<file path="src/rtl/jstk2_pkg.sv">
// Shared types and constants for the PmodJSTK2 poll sequencer.
package jstk2_pkg;

  typedef enum logic [2:0] {
    IDLE,
    SETUP,
    SHIFT,
    GAP,
    DONE
  } state_t;

  localparam logic [7:0] CMD_SET_LED = 8'h84;
  localparam logic [7:0] CMD_NOP     = 8'h00;
  localparam int         FRAME_BYTES = 5;

  // Whole system-clock cycles in a microsecond interval, rounded down.
  function automatic int us_to_cycles(input int clk_hz, input int us);
    return int'(longint'(clk_hz) * longint'(us) / longint'(1_000_000));
  endfunction

endpackage

</file>
<file path="src/rtl/jstk2_byte_shifter.sv">
// One SPI mode-0 byte, MSB first: HALF cycles sclk low, then HALF cycles high, per bit.
module jstk2_byte_shifter
  import jstk2_pkg::*;
#(
  parameter int HALF = 50
) (
  input  logic       clk,
  input  logic       rst,
  input  logic       start,
  input  logic [7:0] tx_byte,
  input  logic       miso_s,
  output logic       sclk,
  output logic       mosi,
  output logic [7:0] rx_byte,
  output logic       done
);
  localparam int HW = $clog2(HALF) + 1;

  logic [HW-1:0] r_half_cnt;
  logic [3:0]    r_bit_cnt;
  logic          r_active;
  logic          r_sclk;
  logic [7:0]    r_tx;
  logic [7:0]    r_rx;
  logic          w_half_end;

  assign w_half_end = (r_half_cnt == HW'(HALF - 1));
  // done is combinational so the caller moves on in the same cycle sclk falls.
  assign done    = r_active & r_sclk & w_half_end & (r_bit_cnt == 4'd7);
  assign sclk    = r_sclk;
  // Before the first bit the caller's byte is shown directly, so bit 7 is valid during setup/gap.
  assign mosi    = r_active ? r_tx[7] : tx_byte[7];
  assign rx_byte = r_rx;

  // NOTE: sequential state is written only with non-blocking assignments so every flop
  // samples pre-edge values regardless of statement order.
  always_ff @(posedge clk or posedge rst) begin
    if (rst) begin
      r_half_cnt <= '0;
      r_bit_cnt  <= '0;
      r_active   <= 1'b0;
      r_sclk     <= 1'b0;
      r_tx       <= '0;
      r_rx       <= '0;
    end else if (start) begin
      r_active   <= 1'b1;
      r_half_cnt <= '0;
      r_bit_cnt  <= '0;
      r_sclk     <= 1'b0;
      r_tx       <= tx_byte;
    end else if (r_active) begin
      if (w_half_end) begin
        r_half_cnt <= '0;
        if (!r_sclk) begin
          r_sclk <= 1'b1;
          r_rx   <= {r_rx[6:0], miso_s};
        end else begin
          r_sclk <= 1'b0;
          r_tx   <= {r_tx[6:0], 1'b0};
          if (r_bit_cnt == 4'd7) r_active  <= 1'b0;
          else                   r_bit_cnt <= r_bit_cnt + 4'd1;
        end
      end else begin
        r_half_cnt <= r_half_cnt + HW'(1);
      end
    end
  end

endmodule

</file>
<file path="src/rtl/jstk2_poll_sequencer.sv">
// Periodic 5-byte SPI poll of a PmodJSTK2 on the system clock (clock enables only).
// Define JSTK2_LED_CMD_EN to send SET_LED with led_rgb; otherwise every tx byte is NOP.
module jstk2_poll_sequencer
  import jstk2_pkg::*;
#(
  parameter int CLK_HZ      = 100_000_000,
  parameter int SCLK_HZ     = 1_000_000,
  parameter int SS_SETUP_US = 15,
  parameter int BYTE_GAP_US = 10,
  parameter int POLL_HZ     = 100
) (
  input  logic        clk,
  input  logic        rst,
  input  logic        enable,
  input  logic        miso,
  output logic        mosi,
  output logic        ss,
  output logic        sclk,
  input  logic [23:0] led_rgb,
  output logic [9:0]  x_pos,
  output logic [9:0]  y_pos,
  output logic [1:0]  btn,
  output logic        data_valid,
  output logic        busy
);
  localparam int HALF      = CLK_HZ / (2 * SCLK_HZ);
  localparam int SETUP_CYC = us_to_cycles(CLK_HZ, SS_SETUP_US);
  localparam int GAP_CYC   = us_to_cycles(CLK_HZ, BYTE_GAP_US);
  localparam int POLL_CYC  = CLK_HZ / POLL_HZ;
  localparam int DLY_MAX   = (SETUP_CYC > GAP_CYC) ? SETUP_CYC : GAP_CYC;
  localparam int PW        = $clog2(POLL_CYC) + 1;
  localparam int DW        = $clog2(DLY_MAX) + 1;
  localparam int BW        = $clog2(FRAME_BYTES - 1) + 1;

  state_t        r_state;
  logic [PW-1:0] r_poll_cnt;
  logic          r_pending;
  logic [DW-1:0] r_dly_cnt;
  logic [BW-1:0] r_byte_idx;
  logic          r_miso_meta;
  logic          r_miso_s;
  logic          r_ss;
  logic          r_busy;
  logic          r_valid;
  logic [9:0]    r_x;
  logic [9:0]    r_y;
  logic [1:0]    r_btn;
  logic [7:0]    r_rx_bytes [FRAME_BYTES];

  logic       w_poll_wrap;
  logic       w_start_frame;
  logic       w_shift_start;
  logic [7:0] w_tx_byte;
  logic       w_sclk;
  logic       w_mosi;
  logic [7:0] w_rx_byte;
  logic       w_byte_done;

  assign w_poll_wrap   = (r_poll_cnt == PW'(POLL_CYC - 1));
  assign w_start_frame = (r_state == IDLE) && r_pending && enable;
  assign w_shift_start = ((r_state == SETUP) && (r_dly_cnt == DW'(SETUP_CYC - 1))) ||
                         ((r_state == GAP)   && (r_dly_cnt == DW'(GAP_CYC - 1)));

`ifdef JSTK2_LED_CMD_EN
  logic [23:0] r_led;

  always_ff @(posedge clk or posedge rst) begin
    if (rst)                r_led <= '0;
    else if (w_start_frame) r_led <= led_rgb;
  end

  always_comb begin
    w_tx_byte = CMD_NOP;
    case (r_byte_idx)
      BW'(0): w_tx_byte = CMD_SET_LED;
      BW'(1): w_tx_byte = r_led[23:16];
      BW'(2): w_tx_byte = r_led[15:8];
      BW'(3): w_tx_byte = r_led[7:0];
      default: w_tx_byte = CMD_NOP;
    endcase
  end
`else
  logic w_unused_led;
  assign w_unused_led = ^led_rgb;
  assign w_tx_byte    = CMD_NOP;
`endif

  always_ff @(posedge clk or posedge rst) begin
    if (rst) begin
      r_miso_meta <= 1'b0;
      r_miso_s    <= 1'b0;
    end else begin
      r_miso_meta <= miso;
      r_miso_s    <= r_miso_meta;
    end
  end

  // A wrap while a frame is already pending is simply absorbed by the single flag.
  always_ff @(posedge clk or posedge rst) begin
    if (rst) begin
      r_poll_cnt <= '0;
      r_pending  <= 1'b0;
    end else begin
      r_poll_cnt <= w_poll_wrap ? '0 : r_poll_cnt + PW'(1);
      if (w_start_frame) r_pending <= 1'b0;
      if (w_poll_wrap)   r_pending <= 1'b1;
    end
  end

  jstk2_byte_shifter #(
    .HALF (HALF)
  ) u_shifter (
    .clk     (clk),
    .rst     (rst),
    .start   (w_shift_start),
    .tx_byte (w_tx_byte),
    .miso_s  (r_miso_s),
    .sclk    (w_sclk),
    .mosi    (w_mosi),
    .rx_byte (w_rx_byte),
    .done    (w_byte_done)
  );

  always_ff @(posedge clk or posedge rst) begin
    if (rst) begin
      r_state    <= IDLE;
      r_ss       <= 1'b1;
      r_busy     <= 1'b0;
      r_valid    <= 1'b0;
      r_dly_cnt  <= '0;
      r_byte_idx <= '0;
      r_x        <= '0;
      r_y        <= '0;
      r_btn      <= '0;
    end else begin
      r_valid <= 1'b0;
      case (r_state)
        IDLE: begin
          if (w_start_frame) begin
            r_ss       <= 1'b0;
            r_busy     <= 1'b1;
            r_dly_cnt  <= '0;
            r_byte_idx <= '0;
            r_state    <= SETUP;
          end
        end
        SETUP, GAP: begin
          if (w_shift_start) begin
            r_dly_cnt <= '0;
            r_state   <= SHIFT;
          end else begin
            r_dly_cnt <= r_dly_cnt + DW'(1);
          end
        end
        SHIFT: begin
          if (w_byte_done) begin
            if (r_byte_idx == BW'(FRAME_BYTES - 1)) begin
              r_state <= DONE;
            end else begin
              r_byte_idx <= r_byte_idx + BW'(1);
              r_state    <= GAP;
            end
          end
        end
        DONE: begin
          r_ss       <= 1'b1;
          r_busy     <= 1'b0;
          r_valid    <= 1'b1;
          r_x        <= {r_rx_bytes[1][1:0], r_rx_bytes[0]};
          r_y        <= {r_rx_bytes[3][1:0], r_rx_bytes[2]};
          r_btn      <= r_rx_bytes[4][1:0];
          r_byte_idx <= '0;
          r_state    <= IDLE;
        end
        default: r_state <= IDLE;
      endcase
    end
  end

  // NOTE: the rx byte store has no reset; it is fully rewritten before DONE reads it,
  // so a reset would only cost routing.
  always_ff @(posedge clk) begin
    if ((r_state == SHIFT) && w_byte_done) r_rx_bytes[r_byte_idx] <= w_rx_byte;
  end

  logic w_unused_rx;
  assign w_unused_rx = ^{r_rx_bytes[1][7:2], r_rx_bytes[3][7:2], r_rx_bytes[4][7:2]};

  assign ss         = r_ss;
  assign sclk       = w_sclk;
  assign mosi       = r_busy & w_mosi;
  assign busy       = r_busy;
  assign data_valid = r_valid;
  assign x_pos      = r_x;
  assign y_pos      = r_y;
  assign btn        = r_btn;

endmodule

</file>
<file path="config.mk">
export PLATFORM = ihp-sg13g2
export DESIGN_NAME = jstk2_poll_sequencer
export DESIGN_NICKNAME = d
export VERILOG_FILES = /design/src/rtl/jstk2_pkg.sv /design/src/rtl/jstk2_byte_shifter.sv /design/src/rtl/jstk2_poll_sequencer.sv
export SDC_FILE = /design/constraint.sdc
export NUM_CORES = 1
export LEC_CHECK = 0
export BUFFER_PORTS_ARGS = -buffer_cell sg13g2_buf_2
export CORE_ASPECT_RATIO = 2
export CORE_MARGIN = 30
export CORE_UTILIZATION = 45
export CTS_BUF_LIST = sg13g2_buf_4 sg13g2_buf_8
export DETAILED_ROUTE_END_ITERATION = 10
export PLACE_DENSITY = 0.65
export SYNTH_ARGS = -nofsm -noshare
export SYNTH_HDL_FRONTEND = slang
export SYNTH_HIERARCHICAL = 1
export SYNTH_SLANG_ARGS = --single-unit
export TNS_END_PERCENT = 10
</file>
<file path="constraint.sdc">
create_clock -name clk -period 2.7 [get_ports clk]
set_clock_uncertainty 0.15 [all_clocks]
set_input_delay 0.27 -clock clk [delete_from_list [all_inputs] [get_ports clk]]
set_output_delay 0.27 -clock clk [all_outputs]
set_load 0.03 [all_outputs]
</file>
Word level (Yosys, flattened, before mapping)
Memories as Yosys holds them, arrays and structs flattened. A register that Yosys moved wholly into a read port is not among the register bits.
Cells that the tools add are included.

word-level totals
  logic and storage cells = 109
  output and inout bits = 27
  memories = 1
  flip-flop bits (word level) = 74
  bits in writable memories = 40
  input bits = 28

memories
  name        words  bits a word  read ports  clocked after Yosys merged registers in  wr ports  line                        source
  r_rx_bytes  5      8            5           5                                        1         jstk2_poll_sequencer.sv:48  logic [7:0] r_rx_bytes [FRAME_BYTES];

operators by class
  bitwise gates (word level) = 6
  add/sub/neg operators = 5
  muxes and demuxes = 43
  reductions and logical operators = 23
  equality and inequality tests = 15

operators by type and width
  kind                                                                     number
  8-bit 2-to-1 mux                                                         4
  12-bit 2-to-1 mux                                                        2
  12-bit one-hot mux with 2 select lines                                   1
  21-bit by 1-bit adder with 21-bit output, second input constant          1
  21-bit by 20-bit equality test with 1-bit output, second input constant  1
  21-bit 2-to-1 mux                                                        1
  3-bit 2-to-1 mux                                                         7
  7-bit 2-to-1 mux                                                         3
  4-bit 2-to-1 mux                                                         5
  3-bit one-hot mux with 3 select lines                                    2
  1-bit 2-to-1 mux                                                         16
  12-bit by 1-bit adder with 12-bit output, second input constant          1
  12-bit by 10-bit equality test with 1-bit output, second input constant  1
  12-bit by 11-bit equality test with 1-bit output, second input constant  1
  4-bit AND reduction                                                      3
  2-bit nonzero test                                                       6
  7-bit by 1-bit adder with 7-bit output, second input constant            1
  7-bit by 6-bit equality test with 1-bit output, second input constant    1
  3-bit by 2-bit equality test with 1-bit output, second input constant    2
  3-bit equality test, second input constant                               2
  2-bit != test, second input constant                                     3
  2-bit AND reduction                                                      3
  3-bit AND reduction                                                      2
  1-bit logical AND                                                        5
  other kinds (12)                                                         18

Depth between registers and ports, before layout
Gate-level depths: netlist of the first run.

  depth after elaboration = 6
  gate-level depth with buffers = 10
  gate-level depth less buffers = 8

Modules after synthesis
The synthesis of the first run kept the hierarchy.

modules (own cells, without submodules)
  module                sequential area each (µm²)  cells each  area each (µm²)  times used
  jstk2_poll_sequencer  4360.0                      341         7105.2           1
  jstk2_byte_shifter    1420.7                      154         2725.0           1

Worst setup path after synthesis of the first run
OpenSTA, ideal clock, no wires.

  kind = flip-flop to flip-flop
  from = reg u_shifter.r_half_cnt[1]
  to = mem r_rx_bytes[0][0]
  arrival = 1.585 ns
  slack = 0.843 ns
  data required time = 2.428 ns
  period minus slack after synthesis = 1.857 ns
  cell stages (with the launch flop) = 7
  path buffers = 0
  setup time = 0.122 ns
  cell sequence = dfrbpq_1 nor4_1 nand3_1 nor3_1 nand4_1 nor3_2 mux2_1

between the ends
  longest elaborated chain between the ends = 6

RTL lines
  item                                            line                         source
  from (decl)                                     jstk2_byte_shifter.sv:19     logic [HW-1:0] r_half_cnt;
  from (signal assigned)                          jstk2_byte_shifter.sv:64     r_half_cnt <= r_half_cnt + HW'(1);
  7-bit by 6-bit equality test with 1-bit output  jstk2_byte_shifter.sv:27     assign w_half_end = (r_half_cnt == HW'(HALF - 1));
  1-bit AND (2 in series)                         jstk2_byte_shifter.sv:29     assign done = r_active & r_sclk & w_half_end & (r_bit_cnt == 4'd7);
  via w_byte_done                                 jstk2_poll_sequencer.sv:57   logic w_byte_done;
  1-bit logical AND                               jstk2_poll_sequencer.sv:183  if ((r_state == SHIFT) && w_byte_done) r_rx_bytes[r_byte_idx] <= w_rx_byte;
  1-bit 2-to-1 mux                                jstk2_poll_sequencer.sv:183
  1-bit 2-to-1 mux (implied by the code)          jstk2_poll_sequencer.sv:183
  to (decl)                                       jstk2_poll_sequencer.sv:48

The timed path passes the listed nets, and every way through them passes these cells.

Worst setup path in the final report of the first run
  from = reg u_shifter.r_half_cnt[0]
  to = mem r_rx_bytes[2][4]

The elaborated chain is that of the path after synthesis.

==> results of run 1 <==
[cells in the mapped netlist, drive strengths merged, types with 7 or more instances]
| master | n |
|---|---|
| nor4 | 9 |
| dfrbpq | 118 |
| a22oi | 7 |
| inv | 33 |
| a21oi | 17 |
| nor2 | 29 |
| and2 | 10 |
| nand3 | 24 |
| nand4 | 26 |
| nor3 | 16 |
| nor2b | 12 |
| buf | 20 |
| o21ai | 23 |
| a21o | 9 |
| mux2 | 55 |
| nand2 | 30 |
| xnor2 | 17 |
| nand3b | 9 |
[path summary, 6_finish.rpt]
kind                                          from               end  depth (start not counted)
max in group asynchronous                      rst            btn[0]                          5
max reg2reg                u_shifter/r_half_cnt[0]  r_rx_bytes[2][4]                          7
min in group asynchronous                      rst          y_pos[5]                          2
max                        u_shifter/r_half_cnt[0]  r_rx_bytes[2][4]                          7
min reg2reg                            r_miso_meta          r_miso_s                          0
min                                    r_miso_meta          r_miso_s                          0
[routing by layer]
metal   track usage  vias to the layer above  part of all wire
Metal2        0.146                     1789              0.61
Metal3       0.0665                       84              0.36
Metal5            0                        -                 0
Metal1            -                     2093                 -
Metal4     0.000503                        0             0.030
[cells in the final DEF (no fill, tap or decap), drive strengths merged, types with 6 or more instances in the layout]
cell,instances
nand3,24
nand4,26
a221oi,6
nor2b,12
nand2b,6
a21oi,17
buf,116
mux2,55
and2,10
xnor2,17
nand2,30
nor2,29
nor4,9
tiehi,22
a21o,9
nor3,16
inv,43
tielo,9
dfrbpq,118
a22oi,7
o21ai,23
nand3b,9
[worst reg2reg max path, stage delays in order, from the launching register on]
cell,delay (ps)
dfrbpq_1,270
and4_1,280
nand3_1,200
nor3_1,320
nand4_1,320
nor3_2,110
buf_1,260
mux2_1,220
[sequential cells by signal, indices dropped and copies added, names as in the netlist, 2 cells and up]
register	cells
u_shifter/r_half_cnt	7
x_pos	10
r_rx_bytes	22
btn	2
r_poll_cnt	21
u_shifter/r_bit_cnt	4
u_shifter/rx_byte	8
r_byte_idx	3
r_dly_cnt	12
r_state	3
u_shifter/r_tx	8
y_pos	10
[power groups by stage]
| stage | logic (uW) | registers, uW | clock network (uW) |
|---|---|---|---|
| 6_report | 29.9 | 2320 | 1930 |
| 5_1_grt | 34.1 | 2320 | 2040 |
| 4_1_cts | 29.8 | 2320 | 1960 |
| 3_5_place_dp | 29.0 | 2340 | 0 |
| 3_3_place_gp | 28.0 | 2340 | 0 |
| 2_1_floorplan | 17.6 | 2340 | 0 |
[cell type report]
class	count	area (um2)	area share
timing repair buffer	68	557	0.0479
clock buffer	49	1160	0.0993
tie	31	225	0.0193
clock inverter	10	54.4	0.00468
sequential	118	5780	0.497
inverter	33	180	0.0154
multi-input combinational	322	3690	0.317
[metrics by stage]
| stage | utilization | total power (uW) | instance area (um2) |
|---|---|---|---|
| final | 0.537 | 4280 | 11600 |
| after global routing | 0.537 | 4390 | 11600 |
| after CTS | 0.537 | 4310 | 11600 |
| after detailed placement | 0.481 | 2370 | 10400 |
| after global placement | 0.481 | 2370 | 10400 |
| after floorplan | - | 2360 | 10000 |
[logic make-up after synthesis]
group | synth area share
AO/OA/AOI/OAI | 0.0651
XOR/XNOR | 0.0325
buffers and inverters | 0.0356
flip-flops | 0.588
multiplexers | 0.102
other | 0.00148
AND/OR/NAND/NOR | 0.176
[repair_timing]
item	4_1_cts	5_1_grt
hold endpoints to repair	1	0
setup buffers	0	0
hold buffers	1	0
==> flow_summary.json, run 1 <==
{
  "nWellTaps": 0,
  "synth_cells": 495,
  "layout-drive-gt1-share": 0.132,
  "ys_top_cells_by_area": "dfrbpq_1 59%, mux2_1 10%, nand4_1 2.9%",
  "syn_area_per_cell_um2": 19.9,
  "drc_errors": 0,
  "violations": "max-fanout violations",
  "cp-end-kind": "flop",
  "die-area_um2": 44300,
  "firstDrtPassIters": 4,
  "metal2_length_um": 9800,
  "dpl_worst_slack_ps": 470,
  "critPathMaxStageDelay_ps": 320,
  "fin_tns_setup_ps": 0,
  "synth.largest_area_cell": "dfrbpq_1",
  "drv_fanout": 1,
  "leakage_uw": 0.697,
  "ys_warn_count": 4,
  "antenna_found_initial": 0,
  "diodes": 0,
  "cellPowerDensity_nw_per_um2": 368,
  "cts.sinks": 118,
  "cp_slowest_cell": "nor3_1",
  "cts-buffers-inserted": 49,
  "synth_area_um2": 9830,
  "ys_seq_area_frac": 0.588,
  "start_kind": "flop",
  "final-hold-violation-count": 0,
  "grtUsageTotal": 0.0512,
  "die_w_um": 165,
  "clkPwrFrac": 0.451,
  "netlist.area_leader.share": 0.588,
  "h-tree-depth": 5,
  "gp_congestion": 0.481,
  "swShare": 0.145,
  "fmax_mhz": 447,
  "drt_iter0_markers": 168,
  "route.metal4.wl_um": 490,
  "placement.io_buffers": 30,
  "fillers": 1165,
  "wl_um": 16100,
  "std_cell_rows": 55,
  "yosys_most_used_dff": "dfrbpq_1",
  "drv_slew": 0,
  "period_needed_ps": 2240,
  "clkTransAtPathRegs_ps": 20,
  "relSlewSlack": 0.790,
  "critPathMaxFanout": 8,
  "nets": 651,
  "p_int_uw": 3660,
  "clkLatencyLatePin_ps": 290,
  "grt_overflow": 0,
  "dp.cells": 571,
  "cts-root-buf": "buf_8",
  "setup_viol_count_final": 0,
  "outcome": "finished, violations left",
  "wl_metal3_um": 5840,
  "drv_cap": 0,
  "finalNonFillerCells": 631,
  "routed_via_density": 6.29,
  "cp_num_buf_inv": 1,
  "io_pins": 55,
  "synth-seq-cells": 118,
  "finalWorstSetupSlack_ps": 462,
  "post_drt_wl_per_cell_um": 25.6,
  "max_slew.worst_pin.slew_ps": 527,
  "rsz0062_at_grt": "no",
  "crit_path_cell_trace": "and4_1 -> nand3_1 -> nor3_1 -> nand4_1 -> nor3_2 -> buf_1 -> mux2_1",
  "first_global_vias": 3958,
  "cts_resized": 0,
  "power.switching_uw": 622,
  "pwr-share-seq": 0.542,
  "crit_arrival_ps": 2260,
  "path_class": "reg2reg",
  "path_delay_family": "simple AND/OR/NAND/NOR gates",
  "power_frac_comb": 0.007,
  "ant_nets": 0,
  "hpwl_um": 11800,
  "required_ps": 2720,
  "cts_buffer_depth": 3,
  "start_util": 0.454,
  "core_um2": 21700,
  "finalHoldWorstSlack_ps": 45.8,
  "dr_total_vias": 3966,
  "die_h_um": 269,
  "hp-class": "reg2reg",
  "cts_tree": "built",
  "synthToLayoutAreaGrowth_pct": 18.4,
  "finalCritPeriodShare": 0.829,
  "grt_first_pass_wirelength_um": 25900,
  "reg2reg_slack_ps": 460,
  "ys_types": 34,
  "grt_max_degree": 17,
  "ir_drop_uv": 5640
}
Note: power is estimated with default switching activity, not from simulation.
==> run 2: changes to the inputs <==
- PLACE_DENSITY: 0.65 -> 0.68
- clock period: 2.7 -> 1.8 ns (I/O delays scaled with it)
==> run 2 against run 1 <==
Compared with the run above:
- the run still ends with max-fanout violations unresolved
- critical path depth grew 1
- final area up 2.0%
- register-to-register slack got worse by 400 ps
- global-route usage increased by 0.067 points
- sequential share of layout area is 0.93 points lower
- sequential power is 50% higher
- worst hold slack lost 32 ps
- sequential cell count unchanged
- power is 51% higher
- cell count rose by 3.0%
- largest power group unchanged
==> flow_summary.json, run 2 (synthesis gave the netlist of run 1 again) <==
{
  "outcome": "finished, violations left",
  "violations": "max-fanout violations",
  "std_cell_rows": 55,
  "cellPowerDensity_nw_per_um2": 543,
  "crit_arrival_ps": 1760,
  "ant_nets": 0,
  "rsz0062_at_grt": "yes",
  "final-hold-violation-count": 0,
  "gp_congestion": 0.483,
  "cts-buffers-inserted": 49,
  "drc_errors": 0,
  "start_util": 0.454,
  "leakage_uw": 0.690,
  "nets": 670,
  "post_drt_wl_per_cell_um": 25.7,
  "cts_tree": "built",
  "setup_viol_count_final": 0,
  "nWellTaps": 0,
  "die_h_um": 269,
  "first_global_vias": 4093,
  "layout_commonest_cell": "dfrbpq_1",
  "placement.io_buffers": 30,
  "grtUsageTotal": 0.0519,
  "dr_total_vias": 4116,
  "cp-end-kind": "flop",
  "largest_reg_flops": 22,
  "path_class": "reg2reg",
  "synthToLayoutAreaGrowth_pct": 20.8,
  "drv_slew": 0,
  "die-area_um2": 44300,
  "routed_via_density": 6.33,
  "clkTransAtPathRegs_ps": 20,
  "relSlewSlack": 0.813,
  "hpwl_um": 12200,
  "grt_overflow": 0,
  "h-tree-depth": 5,
  "core_um2": 21700,
  "max_slew.worst_pin.slew_ps": 468,
  "wl_um": 16700,
  "power_uw": 6450,
  "required_ps": 1830,
  "die_w_um": 165,
  "cts_buffer_depth": 3,
  "start_kind": "flop",
  "drv_cap": 0,
  "cts-root-buf": "buf_8",
  "placed_area_um2": 10600,
  "finalCritPeriodShare": 0.963,
  "firstDrtPassIters": 4,
  "grt_first_pass_wirelength_um": 26300,
  "largest_register": "r_rx_bytes",
  "finalNonFillerCells": 650,
  "drt_iter0_markers": 238,
  "reg.largest.list": "r_rx_bytes x22, r_poll_cnt x21, r_dly_cnt x12",
  "clkLatencyLatePin_ps": 300,
  "io_pins": 55,
  "grt_max_degree": 17,
  "fmax_mhz": 577,
  "ir_drop_uv": 3750,
  "drv_fanout": 1,
  "antenna_found_initial": 0,
  "period_needed_ps": 1730,
  "cts.sinks": 118,
  "layout-drive-gt1-share": 0.162,
  "fin_area_um2": 11900,
  "final_cell_mix": "114 x dfrbpq_1, 55 x mux2_1, 51 x buf_8",
  "hp-class": "in2reg",
  "dp.cells": 584,
  "critPathMaxFanout": 8,
  "fillers": 1143,
  "diodes": 0
}
==> run 2: final timing paths <==
check | cells after the start | from | end | slack (ps)
min in group asynchronous | 2 | rst | u_shifter/r_half_cnt[1] | 40
min | 3 | enable | r_pending | 10
max | 8 | u_shifter/r_half_cnt[3] | r_rx_bytes[0][5] | 70
max reg2reg | 8 | u_shifter/r_half_cnt[3] | r_rx_bytes[0][5] | 70
min reg2reg | 0 | r_miso_meta | r_miso_s | 50
max in group asynchronous | 4 | rst | r_dly_cnt[0] | 1010
==> run 2: cell type report <==
cell class	count	area, um2	share of cell area
Sequential cell	118	5790	0.487
Multi-Input combinational cell	322	3720	0.313
Clock buffer	49	1160	0.0973
Timing Repair Buffer	87	755	0.0636
Tie cell	31	225	0.0189
Inverter	33	180	0.0151
Clock inverter	10	54.4	0.00458
==> run 2: critical path: stages, from the launching register on <==
cell	delay, ps
dfrbpq_2	190
nor4_2	180
nand3_1	200
nor3_2	190
nand4_1	150
buf_4	110
nor3_2	80
buf_2	170
mux2_1	190
==> run 2: metrics by stage <==
step | hold slack, ps | setup TNS (ps) | worst slack [ps] | util
final | 14.2 | 0 | 66.0 | 0.548
after detailed placement | 38.8 | -258 | -66.7 | 0.488
after global routing | 8.31 | -108 | -54.0 | 0.548
after floorplan | 33.6 | 0 | 57.9 | -
after global placement | 40.9 | 0 | 57.7 | 0.488
after CTS | 4.69 | 0 | 0.567 | 0.545
==> run 2: per-layer routing <==
metal   vias to the layer above  wire length (um)  track usage
Metal4                        2               548     0.000503
Metal3                      126              6110       0.0685
Metal2                     1865             10100        0.146
Metal5                        -                 6            0
Metal1                     2123                 -            -
==> run 2: timing repair <==
item	CTS	global route
hold endpoints to repair	1	0
pin swaps	1	10
setup endpoints to repair	13	31
resized for setup	1	7
setup buffers	0	6
hold buffers	1	0
==> run 2: power by group <==
part           switching, uW  internal, uW
logic                   38.6          13.4
registers              0.490          3480
clock network            912          2000
total                    951          5500
==> run 3: changes to the inputs <==
- CELL_PAD_IN_SITES_DETAIL_PLACEMENT: not set -> 1
- CELL_PAD_IN_SITES_GLOBAL_PLACEMENT: not set -> 2
- CORE_UTILIZATION: 45 -> 38
- PLACE_DENSITY: 0.68 -> not set
- PLACE_DENSITY_LB_ADDON: not set -> 0.1
==> run 3 against run 2 <==
Compared with the run above:
- the flow still finishes with violations (max-fanout violations)
- largest cell class unchanged
- cell count increased by 2.0%
- largest power group unchanged
- critical endpoint is now r_byte_idx[1]
- non-clock buffer count rose by 13
- die area rose by 13%
- routed wire length increased by 4.2%
- sequential share of layout area decreased by 0.55 points
- setup slack improved by 37 ps
- final area up 1.1%
==> flow_summary.json, run 3 (synthesis gave the netlist of run 1 again) <==
{
  "post_drt_wl_per_cell_um": 26.3,
  "grt_first_pass_wirelength_um": 27800,
  "drv_fanout": 1,
  "drc_errors": 0,
  "start_util": 0.383,
  "largest_register": "r_rx_bytes",
  "drt_iter0_markers": 126,
  "std_cell_rows": 60,
  "dp.cells": 594,
  "h-tree-depth": 5,
  "wl_um": 17400,
  "cellPowerDensity_nw_per_um2": 537,
  "metal2_length_um": 9400,
  "cts_tree": "built",
  "synthToLayoutAreaGrowth_pct": 22.1,
  "antenna_found_initial": 0,
  "firstDrtPassIters": 4,
  "dr_total_vias": 3939,
  "crit_arrival_ps": 1710,
  "nWellTaps": 0,
  "nets": 683,
  "grtUsageTotal": 0.0478,
  "cp-end-kind": "flop",
  "start_kind": "flop",
  "path_class": "reg2reg",
  "finalCritPeriodShare": 0.943,
  "clkTransAtPathRegs_ps": 20,
  "hpwl_um": 12300,
  "placement.io_buffers": 30,
  "setup_viol_count_final": 0,
  "relSlewSlack": 0.849,
  "diodes": 0,
  "io_pins": 55,
  "layout_commonest_cell": "dfrbpq_1",
  "layout-drive-gt1-share": 0.155,
  "gp_congestion": 0.497,
  "grt_overflow": 0,
  "critPathMaxFanout": 4,
  "cts-root-buf": "buf_8",
  "outcome": "finished, violations left",
  "ir_drop_uv": 9290,
  "die-area_um2": 49900,
  "ant_nets": 0,
  "finalHoldWorstSlack_ps": 45.1,
  "drv_cap": 0,
  "required_ps": 1810,
  "placed_area_um2": 10700,
  "reg.largest.list": "r_rx_bytes x22, r_poll_cnt x21, r_dly_cnt x12",
  "largest_reg_flops": 22,
  "drv_slew": 0,
  "final-hold-violation-count": 0,
  "route.metal4.wl_um": 50,
  "first_global_vias": 4373,
  "violations": "max-fanout violations",
  "routed_via_density": 5.94,
  "final_cell_mix": "115 x dfrbpq_1, 55 x mux2_1, 55 x buf_1",
  "grt_max_degree": 17,
  "dpl_worst_slack_ps": 35.1,
  "max_slew.worst_pin.slew_ps": 378,
  "finalWorstSetupSlack_ps": 103,
  "period_needed_ps": 1700,
  "finalNonFillerCells": 663,
  "finalCoreUtilization": 0.467,
  "die_h_um": 287,
  "die_w_um": 174,
  "cts.sinks": 118,
  "hp-class": "reg2reg",
  "wl_metal3_um": 7960,
  "leakage_uw": 0.870,
  "fmax_mhz": 589,
  "clkLatencyLatePin_ps": 300,
  "fin_area_um2": 12000,
  "cts_buffer_depth": 3,
  "cts-buffers-inserted": 49,
  "core_um2": 25700
}
-- run 3: stage by stage --
step                      total power [uW]  TNS [ps]
after global routing                  6630     -31.5
final                                 6440         0
after CTS                             6490         0
after global placement                3550         0
after detailed placement              3550         0
after floorplan                       3540         0
-- run 3: final timing paths --
path / slack, ps / depth (start not counted) / startpoint / to
setup reg to reg: 100 / 8 / u_shifter/r_half_cnt[1] / r_byte_idx[1]
max in group asynchronous: 1010 / 4 / rst / r_poll_cnt[1]
setup / recovery: 100 / 8 / u_shifter/r_half_cnt[1] / r_byte_idx[1]
hold reg to reg: 50 / 0 / r_miso_meta / r_miso_s
min in group asynchronous: 120 / 2 / rst / y_pos[0]
hold / removal: 50 / 0 / r_miso_meta / r_miso_s
-- run 3: cell type report --
type,instances,area [um2]
fill,1697,13700
sequential,118,5790
inverter,33,180
clock inverter,10,54.4
tie,31,225
multi-input combinational,322,3720
timing repair buffer,100,887
clock buffer,49,1160
-- run 3: what timing repair did --
action,in CTS,in global routing
hold endpoints to repair,2,0
hold buffers,2,0
resized for setup,0,5
setup endpoints to repair,0,33
setup buffers,0,8
-- run 3: critical path: stages, from the launching register on --
cell and delay (ps):
dfrbpq_2 190, nor4_2 190, nand3_1 160, nor3_2 190, nand2_1 90, and2_1 100, a221oi_1 180, nand3_1 200
o21ai_1 130
-- run 3: layer usage --
metal | track usage | share of wire | vias up
Metal1 | - | - | 2134
Metal2 | 0.121 | 0.54 | 1787
Metal3 | 0.0759 | 0.46 | 18
Metal4 | 0 | 0.0029 | 0
Metal5 | 0 | 0 | -
-- run 3: power breakdown --
group / switching [uW] / internal, uW
Clock: 911 / 2000
Combinational: 37.7 / 12.0
Sequential: 0.261 / 3480
